## src/rtl/debounce_event.sv

```systemverilog
// debounce_event: per-channel pad synchronizer, stable-time debouncer,
// registered edge pulses and sticky, maskable event flags with an IRQ.
module debounce_event #(
  parameter int WIDTH         = 2,
  parameter int ACTIVE_LOW    = 1,
  parameter int TIMEOUT       = 50000,
  parameter int TIMEOUT_WIDTH = 16,
  parameter int SYNC_STAGES   = 2,
  parameter int EVT_RISE      = 1,
  parameter int EVT_FALL      = 0
) (
  input  logic             wb_clk,
  input  logic             wb_rst,
  input  logic [WIDTH-1:0] data_in,
  output logic [WIDTH-1:0] data_out,
  output logic [WIDTH-1:0] rise_o,
  output logic [WIDTH-1:0] fall_o,
  input  logic [WIDTH-1:0] clr_i,
  input  logic [WIDTH-1:0] irq_en_i,
  output logic [WIDTH-1:0] pending_o,
  output logic             irq_o
);

  // Pad level that means "not asserted"; the synchronizer idles here.
  localparam logic [WIDTH-1:0] LP_IDLE = {WIDTH{ACTIVE_LOW != 0}};
  localparam logic [TIMEOUT_WIDTH-1:0] LP_LAST = TIMEOUT_WIDTH'(TIMEOUT - 1);
  localparam logic [WIDTH-1:0] LP_RISE_EN = {WIDTH{EVT_RISE != 0}};
  localparam logic [WIDTH-1:0] LP_FALL_EN = {WIDTH{EVT_FALL != 0}};

  logic [SYNC_STAGES-1:0][WIDTH-1:0] r_sync;
  logic [TIMEOUT_WIDTH-1:0]          r_cnt [WIDTH];
  logic [WIDTH-1:0]                  r_state;
  logic [WIDTH-1:0]                  r_rise;
  logic [WIDTH-1:0]                  r_fall;
  logic [WIDTH-1:0]                  r_pend;

  logic [WIDTH-1:0] w_s;
  logic [WIDTH-1:0] w_diff;
  logic [WIDTH-1:0] w_done;
  logic [WIDTH-1:0] w_set;
  logic [WIDTH-1:0] w_vis;

  // ---- stage: pad synchronizer (index 0 takes the raw pad) ----
  // Shift raw pads through the synchronizer chain; reset to the idle level.
  always_ff @(posedge wb_clk or posedge wb_rst) begin
    if (wb_rst) begin
      r_sync <= {SYNC_STAGES{LP_IDLE}};
    end else begin
      r_sync <= {r_sync[SYNC_STAGES-2:0], data_in};
    end
  end

  // XOR with the idle level normalizes so that 1 always means asserted.
  assign w_s    = r_sync[SYNC_STAGES-1] ^ LP_IDLE;
  assign w_diff = w_s ^ r_state;

  // ---- stage: stable-time qualification ----
  // A channel is accepted when it has differed for the full timeout window.
  always_comb begin
    w_done = '0;
    for (int i = 0; i < WIDTH; i++) begin
      w_done[i] = w_diff[i] && (r_cnt[i] == LP_LAST);
    end
  end

  // Per-channel stability counters: restart on agreement or acceptance.
  always_ff @(posedge wb_clk or posedge wb_rst) begin
    if (wb_rst) begin
      for (int i = 0; i < WIDTH; i++) r_cnt[i] <= '0;
    end else begin
      for (int i = 0; i < WIDTH; i++) begin
        if (!w_diff[i] || w_done[i]) r_cnt[i] <= '0;
        else                         r_cnt[i] <= r_cnt[i] + TIMEOUT_WIDTH'(1);
      end
    end
  end

  // ---- stage: debounced state and edge pulses ----
  // Toggle accepted channels and raise the matching one-cycle pulse.
  always_ff @(posedge wb_clk or posedge wb_rst) begin
    if (wb_rst) begin
      r_state <= '0;
      r_rise  <= '0;
      r_fall  <= '0;
    end else begin
      r_state <= r_state ^ w_done;
      r_rise  <= w_done & ~r_state;
      r_fall  <= w_done & r_state;
    end
  end

  // An event sets pending on the edge its pulse rises, and keeps clear off
  // for the whole cycle in which the pulse is visible.
  assign w_set = (w_done & ~r_state & LP_RISE_EN) | (w_done & r_state & LP_FALL_EN);
  assign w_vis = (r_rise & LP_RISE_EN) | (r_fall & LP_FALL_EN);

  // ---- stage: sticky event flags ----
  // Write-1-to-clear flags; any set term wins over a simultaneous clear.
  always_ff @(posedge wb_clk or posedge wb_rst) begin
    if (wb_rst) begin
      r_pend <= '0;
    end else begin
      r_pend <= (r_pend & ~clr_i) | w_set | w_vis;
    end
  end

  assign data_out  = r_state;
  assign rise_o    = r_rise;
  assign fall_o    = r_fall;
  assign pending_o = r_pend;
  assign irq_o     = |(r_pend & irq_en_i);

endmodule

```

## config.mk

```make
export PLATFORM = ihp-sg13g2
export DESIGN_NAME = debounce_event
export DESIGN_NICKNAME = d
export VERILOG_FILES = /design/src/rtl/debounce_event.sv
export SDC_FILE = /design/constraint.sdc
export NUM_CORES = 1
export LEC_CHECK = 0
export BUFFER_PORTS_ARGS = -buffer_cell sg13g2_buf_2
export CAP_MARGIN = 25
export CORE_ASPECT_RATIO = 2
export CORE_UTILIZATION = 40
export CTS_CLUSTER_SIZE = 6
export DETAILED_ROUTE_END_ITERATION = 8
export PLACE_DENSITY = 0.58
export SYNTH_ARGS = -nofsm -noshare
export SYNTH_HDL_FRONTEND = slang
export SYNTH_SLANG_ARGS = --single-unit
```

## constraint.sdc

```tcl
create_clock -name wb_clk -period 1.77 [get_ports wb_clk]
set_input_delay 0.0885 -clock wb_clk [delete_from_list [all_inputs] [get_ports wb_clk]]
set_output_delay 0.0885 -clock wb_clk [all_outputs]
set_load 0.01 [all_outputs]
```

### Word-level counts from Yosys, hierarchy flattened

Cells that the tools add are included.

* input port bits: 8
* logic and storage cells: 32
* output and inout port bits: 9
* memory bits (read-only): 0
* register bits after elaboration: 44
* latch bits: 0
* memories: 0
* memory bits (writable): 0

* mux-type cells: 2
* equal/unequal tests: 2
* div/mod/pow operators: 0
* shift operators: 0
* add/sub/neg operators: 2
* reduce and logical (&&, ||, !) cells: 7
* $mul: 0
* order comparisons: 0
* bitwise gates (word level): 11

Operator list (number)
* adder 16 x 1 -> 16 bit, second input constant: 2
* == test 16 bit, second input constant: 2
* 2-to-1 mux 16 bit: 2
* bitwise AND 2 bit: 4
* inverter 2 bit: 3
* OR 2 bit: 2
* bitwise XOR 2 bit: 2
* logical AND 1 bit: 2
* logical NOT 1 bit: 2
* logical OR 1 bit: 2
* OR reduction 2 bit: 1

### Logic depth before layout (Yosys ltp)

Gate-level depths: netlist of run 1.

* depth after elaboration: 6
* depth in mapped cells: 5
* gate-level depth less buffers: 4

### Worst setup path after synthesis of run 1

Ideal clock, no wire load.

* path type: register -> register
* start point: register r_cnt[26] (netlist name)
* end point: register r_cnt[27] (netlist name)
* path buffers: 1
* arrival time: 1.008 ns
* slack: 0.642 ns
* stages on the path, launching flop included: 6
* path through: dfrbpq_1 > or4_1 > or4_1 > o21ai_1 > buf_8 > nor2_1

* word-level cells in the longest chain between the ends: 4

RTL lines
* from (decl): line 31 `logic [TIMEOUT_WIDTH-1:0] r_cnt [WIDTH];`
* from (signal, indexed assignment): line 73 `else r_cnt[i] <= r_cnt[i] + TIMEOUT_WIDTH'(1);`
* parallel branches: the longest is 3 deep, another holds adder 16 x 1 -> 16 bit
* 2-to-1 mux 16 bit *: line 72 `if (!w_diff[i] || w_done[i]) r_cnt[i] <= '0;`

Mark *: on every way between the ends.

### Worst setup path after layout of run 1

* start point: register r_cnt[5] (netlist name)
* end point: register r_cnt[1] (netlist name)

* word-level cells in the longest chain between the ends: 4

RTL lines
* == test 16 bit: line 62 `w_done[i] = w_diff[i] && (r_cnt[i] == LP_LAST);`
* logical AND 1 bit: line 62
* logical OR 1 bit: line 72
* 2-to-1 mux 16 bit: line 72

Every way passes these cells.

==> parameters.txt, run 1 <==
Parameter                              Value

Routing
  DRC    0
  Metal3 WL post-DR    2.02 mm
  Wire length per cell after detailed routing    23.5 um
  First-pass detailed-route iteration total    5
  Length of routed Metal4 wiring    144 um
  Antenna viol nets, final    0
  Via count    1512
  Metal2 routed wirelength after detailed routing    3.59 mm
  Avg Vias per Cell    6.17
  Detailed Route WL    5.75 mm
  Initial DRC Count    74

GRT
  Vias in the first global route    1483
  Metal4 Use GR    0
  Wire length of the first global-routing pass    9.50 mm
  Global-route track usage on Metal2    0.157
  Metal3 usage    0.0590
  Remaining Overflow, GRT    0
  Maximum number of pins on one net before global-route repair    9
  Highest-utilization routing layer at the global route stage    Metal2
  Overall track demand over capacity in global routing    0.0504
  Antenna violations before repair    0

Final layout
  Number of fill cells in the layout    562
  Core Util, Final    0.459
  Area of the multi-input gates    1480 um^2
  Syn-to-layout area delta    10.1%
  Number of nets in the layout    251
  Final Instance Area    4140 um^2
  # diodes    0
  Area occupied by registers    2160 um^2
  Layout cell share with drive strength beyond 1    0.122

Place
  HPWL after DPL    4.31 mm
  GP Congestion    0.445
  Placed inst area    3960 um^2
  Number of buffer cells added on primary ports    16

Pwr
  Pwr Total    1820 uW
  Peak supply drop    2460 uV
  Leakage power    0.314 uW
  Total power divided by cell area    440 nW/um^2

Setup path
  Biggest fanout along the worst timing path    7
  Nature of the critical path endpoint    flop
  Critical Path RT    1.87 ns
  CP Launch Type    flop
  Arrival time of data at the critical path endpoint    1.36 ns
  Worst Path Class, Setup    flop to flop

Yosys
  Average cell area after synthesis    18.3 um^2
  Main flop type after synthesis    dfrbpq_1
  Warnings, synthesis    1
  Share of synthesized area occupied by flip-flops and latches    0.573
  Synth Instances    205
  Total nets after synthesis    213
  Count of cell types in the netlist    26
  Flop and latch count out of synthesis    44
  Netlist area before placement    3760 um^2

Floorplan
  Starting utilization of the core area    0.417
  Floorplan die area    17800 um^2
  Die Height    172 um
  Area of the core    9020 um^2
  Die width    104 um
  Well-Tap Cells    0
  Row count    35
  I/O pin count    17

Timing
  RSZ-0062 raised after global routing    false
  Max Transition Viols Final    0
  Slew at the pin with the worst max-slew slack    0.378 ns
  Highest Clock Rate    0.794 GHz
  Rel. slew slack    0.849
  Final-layout setup total negative slack    0 ns
  Final Hold Slack    0.0883 ns
  Tcrit/Tclk final    0.711
  Final Hold Fails    0
  Maximum clock skew at final layout    0.00573 ns
  Max-fanout violation count    0
  Clock period minus worst slack    1.26 ns
  Final setup violation count    0

Clock tree
  Number of clock sinks    44
  Buffers from clock root to sink, at most    2
  Total CTS buffers    9
  Root cell of the clock tree    buf_4
  Htree depth    3
  Clock slew at the register clock pins of the worst setup and hold paths    0.05 ns
  Clock Latency Late Sink    0.22 ns
  TritonCTS clock tree    done
  Post-CTS Setup Repair Bufs    0

Min path
  Min-delay worst type    input pin to flop

Status
  Result of the run    completed

Job
  Number of maximum-capacitance constraint violations    0
[cells in the mapped netlist, types with 3 or more instances]
cell type / number / area, um^2
o21ai_1: 6 / 54.4
nor2_1: 35 / 254
xor2_1: 7 / 102
or4_1: 3 / 43.5
or2_2: 3 / 32.7
nand3_1: 8 / 72.6
dfrbpq_1: 44 / 2160
nor4_1: 9 / 98.0
nor3_1: 7 / 63.5
nand2_1: 10 / 72.6
a21oi_1: 4 / 36.3
inv_1: 14 / 76.2
or3_1: 3 / 38.1
nand4_1: 11 / 120
xnor2_1: 22 / 319
and2_1: 3 / 27.2
[state kept, by name, indices dropped and copies added (netlist names)]
signal and flops:
r_sync 4, r_cnt 32, fall_o 2, data_out 2
rise_o 2, pending_o 2
[what timing repair did]
item | 4_1_cts | 5_1_grt
hold buffers | 2 | 0
gates resized for setup | 0 | 0
setup endpoints to repair | 0 | 0
endpoints found under the hold margin | 2 | 0
[worst max-delay path, stage by stage (launching register included)]
cell and delay [ns]:
dfrbpq_1 0.25, nor4_1 0.18, nand4_1 0.14, o21ai_1 0.29
buf_1 0.21, nor2_1 0.06
[layout make-up]
class                   count  share of cell area
flip-flops and latches     44               0.521
inverters                  14              0.0184
clock inverters             4             0.00526
multi-input cells         143               0.358
clock buffers               9              0.0316
repair buffers             31              0.0666
[per-stage QoR]
stage / setup slack, ns / instances
floorplan: 0.642 / 205
global placement: 0.506 / 230
detailed placement: 0.506 / 230
CTS: 0.491 / 245
global route: 0.397 / 245
finish: 0.511 / 245
[cells in the final DEF, fill, tap and decap left out, drive strengths merged, types with 4 or more instances in the layout]
cell / n
a21oi: 4
buf: 38
dfrbpq: 44
inv: 18
nand2: 10
nand3: 8
nand4: 11
nor2: 35
nor3: 7
nor4: 9
o21ai: 6
or2: 5
xnor2: 22
xor2: 7
[worst paths after layout]
kind                                end  slack (ns)  cells after the start  startpoint
hold / removal             pending_o[0]        0.09                      4    clr_i[0]
setup / recovery               r_cnt[1]        0.51                      5    r_cnt[5]
setup reg to reg               r_cnt[1]        0.51                      5    r_cnt[5]
hold reg to reg               r_sync[3]        0.20                      0   r_sync[1]
min in group asynchronous     r_cnt[10]        0.19                      2      wb_rst
max in group asynchronous     r_cnt[24]        1.11                      4      wb_rst
[routing by layer]
metal	share of wire	vias to the layer above
Metal5	0	-
Metal2	0.62	672
Metal4	0.025	0
Metal3	0.35	31
Metal1	-	809
[report_power, final]
| part | internal, uW | total (uW) | switching, uW |
|---|---|---|---|
| sequential | 1350 | 1360 | 9.67 |
| combinational | 17.6 | 44.0 | 26.3 |
| clock | 194 | 415 | 221 |
| total | 1570 | 1820 | 257 |
[logic make-up after synthesis]
logic type,after synthesis,share of synthesized area
buf+inv,18,0.0328
xor+xnor,29,0.112
compound gates,11,0.0270
simple gates,101,0.245
mux,2,0.00965
flops,44,0.573
Note: power is estimated with default switching activity, not from simulation.
==> run 2, diff against run 1 <==
- ABC_AREA: unset -> 1
- clock period: 1.77 -> 1.2 ns (I/O delays scaled with it)
==> run 2 against run 1 <==
Against the previous run: the flow now finishes with violations (negative setup slack); via count decreased by 3.4%; maximum frequency increased by 1.1%; final cell count increased by 12%; sequential power increased by 47%; largest cell class unchanged.
==> parameters.txt, run 2 <==
Parameter                              Value

Yosys
  Total nets after synthesis    206
  Largest cells by area after synthesis    dfrbpq_1 (62%), nor2_1 (8.2%), nor3_1 (6.8%)
  Netlist area before placement    3460 um^2
  Average cell area after synthesis    17.5 um^2
  Share of synthesized area occupied by flip-flops and latches    0.623
  Main flop type after synthesis    dfrbpq_1
  Top cells by count, synth    dfrbpq_1 (44), nor2_1 (39), inv_1 (30)
  Flop and latch count out of synthesis    44
  Area share of the leading cell type in the synthesized netlist    0.623
  Cell accounting for the most synthesized area    dfrbpq_1
  Most frequent cell after synthesis    dfrbpq_1
  Warnings, synthesis    1
  Count of cell types in the netlist    19
  Synth Instances    198

Timing
  RSZ-0062 raised after global routing    true
  Final setup slack of the worst path    -0.0457 ns
  Final setup violation count    5
  Highest Clock Rate    0.803 GHz
  Max Transition Viols Final    0
  Final Hold Slack    0.0824 ns
  Slew at the pin with the worst max-slew slack    0.230 ns
  Max-fanout violation count    0
  Tcrit/Tclk final    1.04
  Rel. slew slack    0.908
  Maximum clock skew at final layout    0.00386 ns
  Clock period minus worst slack    1.25 ns
  Final Hold Fails    0

Final layout
  Area occupied by registers    2160 um^2
  Number of non-filler instances in the completed layout    275
  Most frequent standard cell in the layout excluding fill and tap cells    buf_1
  Area of the multi-input gates    1200 um^2
  Layout cell share with drive strength beyond 1    0.225
  Number of nets in the layout    279
  Largest regs    r_cnt: 32 flops, r_sync: 4 flops
  Number of fill cells in the layout    501
  Leading cell types in the layout, fill and taps excluded    buf_1 (43), dfrbpq_1 (41), nor2_1 (35)
  Core Util, Final    0.503
  Largest register by flop count    r_cnt
  Syn-to-layout area delta    21.9%
  Flip-flop count of the largest register after layout    32
  # diodes    0

Floorplan
  Row count    34
  Well-Tap Cells    0
  Die Height    167 um
  I/O pin count    17
  Starting utilization of the core area    0.412
  Floorplan die area    16800 um^2
  Area of the core    8390 um^2
  Die width    101 um

Place
  HPWL after DPL    4.15 mm
  GP Congestion    0.438
  Cell Count Post-Placement    243
  Number of buffer cells added on primary ports    16
  Worst slack at placement    -0.0729 ns

Setup path
  Worst Path Class, Setup    flop to flop
  Number of cell instances on the worst register-to-register path    9
  Critical Path End    r_cnt[15]
  Setup slack of the most critical reg-to-reg path    -0.05 ns
  Critical R2R Capture    r_cnt[15]
  Nature of the critical path endpoint    flop
  Arrival time of data at the critical path endpoint    1.35 ns
  Critical Path RT    1.30 ns
  Cell repeated most along the worst path    nor3_2
  CP Launch Type    flop
  Critical path origin    r_cnt[3]
  Critical path buffers and inverters    1
  Worst path top cell family by delay    simple AND/OR/NAND/NOR gates
  Cell depth of the worst setup path    9
  Critical path, cell by cell    inv_1 -> nor3_2 -> nand4_1 -> nor3_2 -> nand3_1 -> nor3_2 -> nand2_2 -> nand2b_2 -> nor2b_2
  Max stage delay cell, worst path    dfrbpq_1
  Biggest fanout along the worst timing path    4
  Start of the worst register-to-register path    r_cnt[3]
  Highest cell delay on the worst timing path    0.19 ns

GRT
  Remaining Overflow, GRT    0
  Wire length of the first global-routing pass    8.82 mm
  Antenna violations before repair    0
  Maximum number of pins on one net before global-route repair    9
  Overall track demand over capacity in global routing    0.0490
  Vias in the first global route    1460

Routing
  First-pass detailed-route iteration total    4
  Via count    1460
  Initial DRC Count    73
  Wire length per cell after detailed routing    19.4 um
  DRC    0
  Antenna viol nets, final    0
  Avg Vias per Cell    5.31
  Detailed Route WL    5.32 mm

Clock tree
  Total CTS buffers    9
  Clock Latency Late Sink    0.22 ns
  Htree depth    3
  TritonCTS clock tree    done
  Number of clock sinks    44
  Root cell of the clock tree    buf_4
  Buffers from clock root to sink, at most    2
  Clock slew at the register clock pins of the worst setup and hold paths    0.05 ns

Pwr
  Total power divided by cell area    640 nW/um^2
  Leakage power    0.276 uW
  Peak supply drop    5180 uV
  Pwr Total    2700 uW

Job
  Number of maximum-capacitance constraint violations    0

Status
  Violated checks    negative setup slack
  Result of the run    complete, but fails checks

Min path
  Min-delay worst type    input pin to async pin
[run 2: cell types whose count changed after synthesis, sizes merged, moves of 3 or more]
cell,previous run,this run
nor3,7,32
xnor2,22,2
inv,14,30
nor2b,1,8
nand2,10,16
nand4,11,5
nor4,9,3
or2,5,0
xor2,7,2
a21oi,4,0
nor2,35,39
o21ai,6,3
or4,3,0
[run 2: repair_timing]
item	in CTS	in global routing
pin swaps	0	2
endpoints found under the hold margin	2	0
gates cloned	0	0
endpoints found under the setup margin	5	29
setup buffers	7	12
resized for setup	3	16
hold buffers	2	0
[run 2: final cells by class]
class | count | area share
multi-input cells | 122 | 0.283
inverters | 30 | 0.0400
flip-flops and latches | 44 | 0.512
clock buffers | 11 | 0.0344
clock inverters | 4 | 0.00516
repair buffers | 64 | 0.125
[run 2: metal layers]
metal | global-route usage | wire length, um | share of wire | vias to the layer above
Metal4 | 0 | 112 | 0.021 | 0
Metal2 | 0.145 | 3610 | 0.68 | 608
Metal5 | 0 | 0 | 0 | -
Metal3 | 0.0581 | 1600 | 0.30 | 30
Metal1 | - | - | - | 822
[run 2: worst min-delay path by stage]
| stage | from | end | slack, ns | cells past startpoint |
|---|---|---|---|---|
| 6_report | wb_rst | data_out[0] | 0.08 | 2 |
| 5_1_grt | wb_rst | data_out[0] | 0.06 | 2 |
| 4_1_cts | wb_rst | data_out[0] | 0.08 | 2 |
| 3_5_place_dp | data_in[0] | r_sync[0] | 0.17 | 2 |
| 3_3_place_gp | data_in[0] | r_sync[0] | 0.17 | 2 |
| 2_1_floorplan | data_in[0] | r_sync[0] | 0.11 | 1 |
[run 2: cells by family (layout without fill, tap and decap cells)]
kind of cell,Yosys count,in the layout,synth area share
buf+inv,32,109,0.0514
compound gates,3,3,0.00787
simple gates,115,115,0.301
flops,44,44,0.623
xor+xnor,4,4,0.0168
[run 2: metrics by stage]
step	cell area (um^2)	TNS [ns]
finish	4220	-0.0994
global route	4220	-0.745
CTS	4090	-0.0858
detailed placement	3830	-0.149
global placement	3830	-0.155
floorplan	3460	-0.205
[run 2: where the power goes]
| part | total (uW) | internal [uW] | switching, uW |
|---|---|---|---|
| registers | 2000 | 2000 | 5.57 |
| clock network | 621 | 304 | 316 |
| logic | 76.3 | 30.4 | 45.9 |
[run 2: worst register-to-register path, delay by kind of cell, from the launching register on]
kind                   cells  stage delay, ns
buffers and inverters      1            0.04
and+or+nand+nor            8            0.88
DFF                        1            0.19
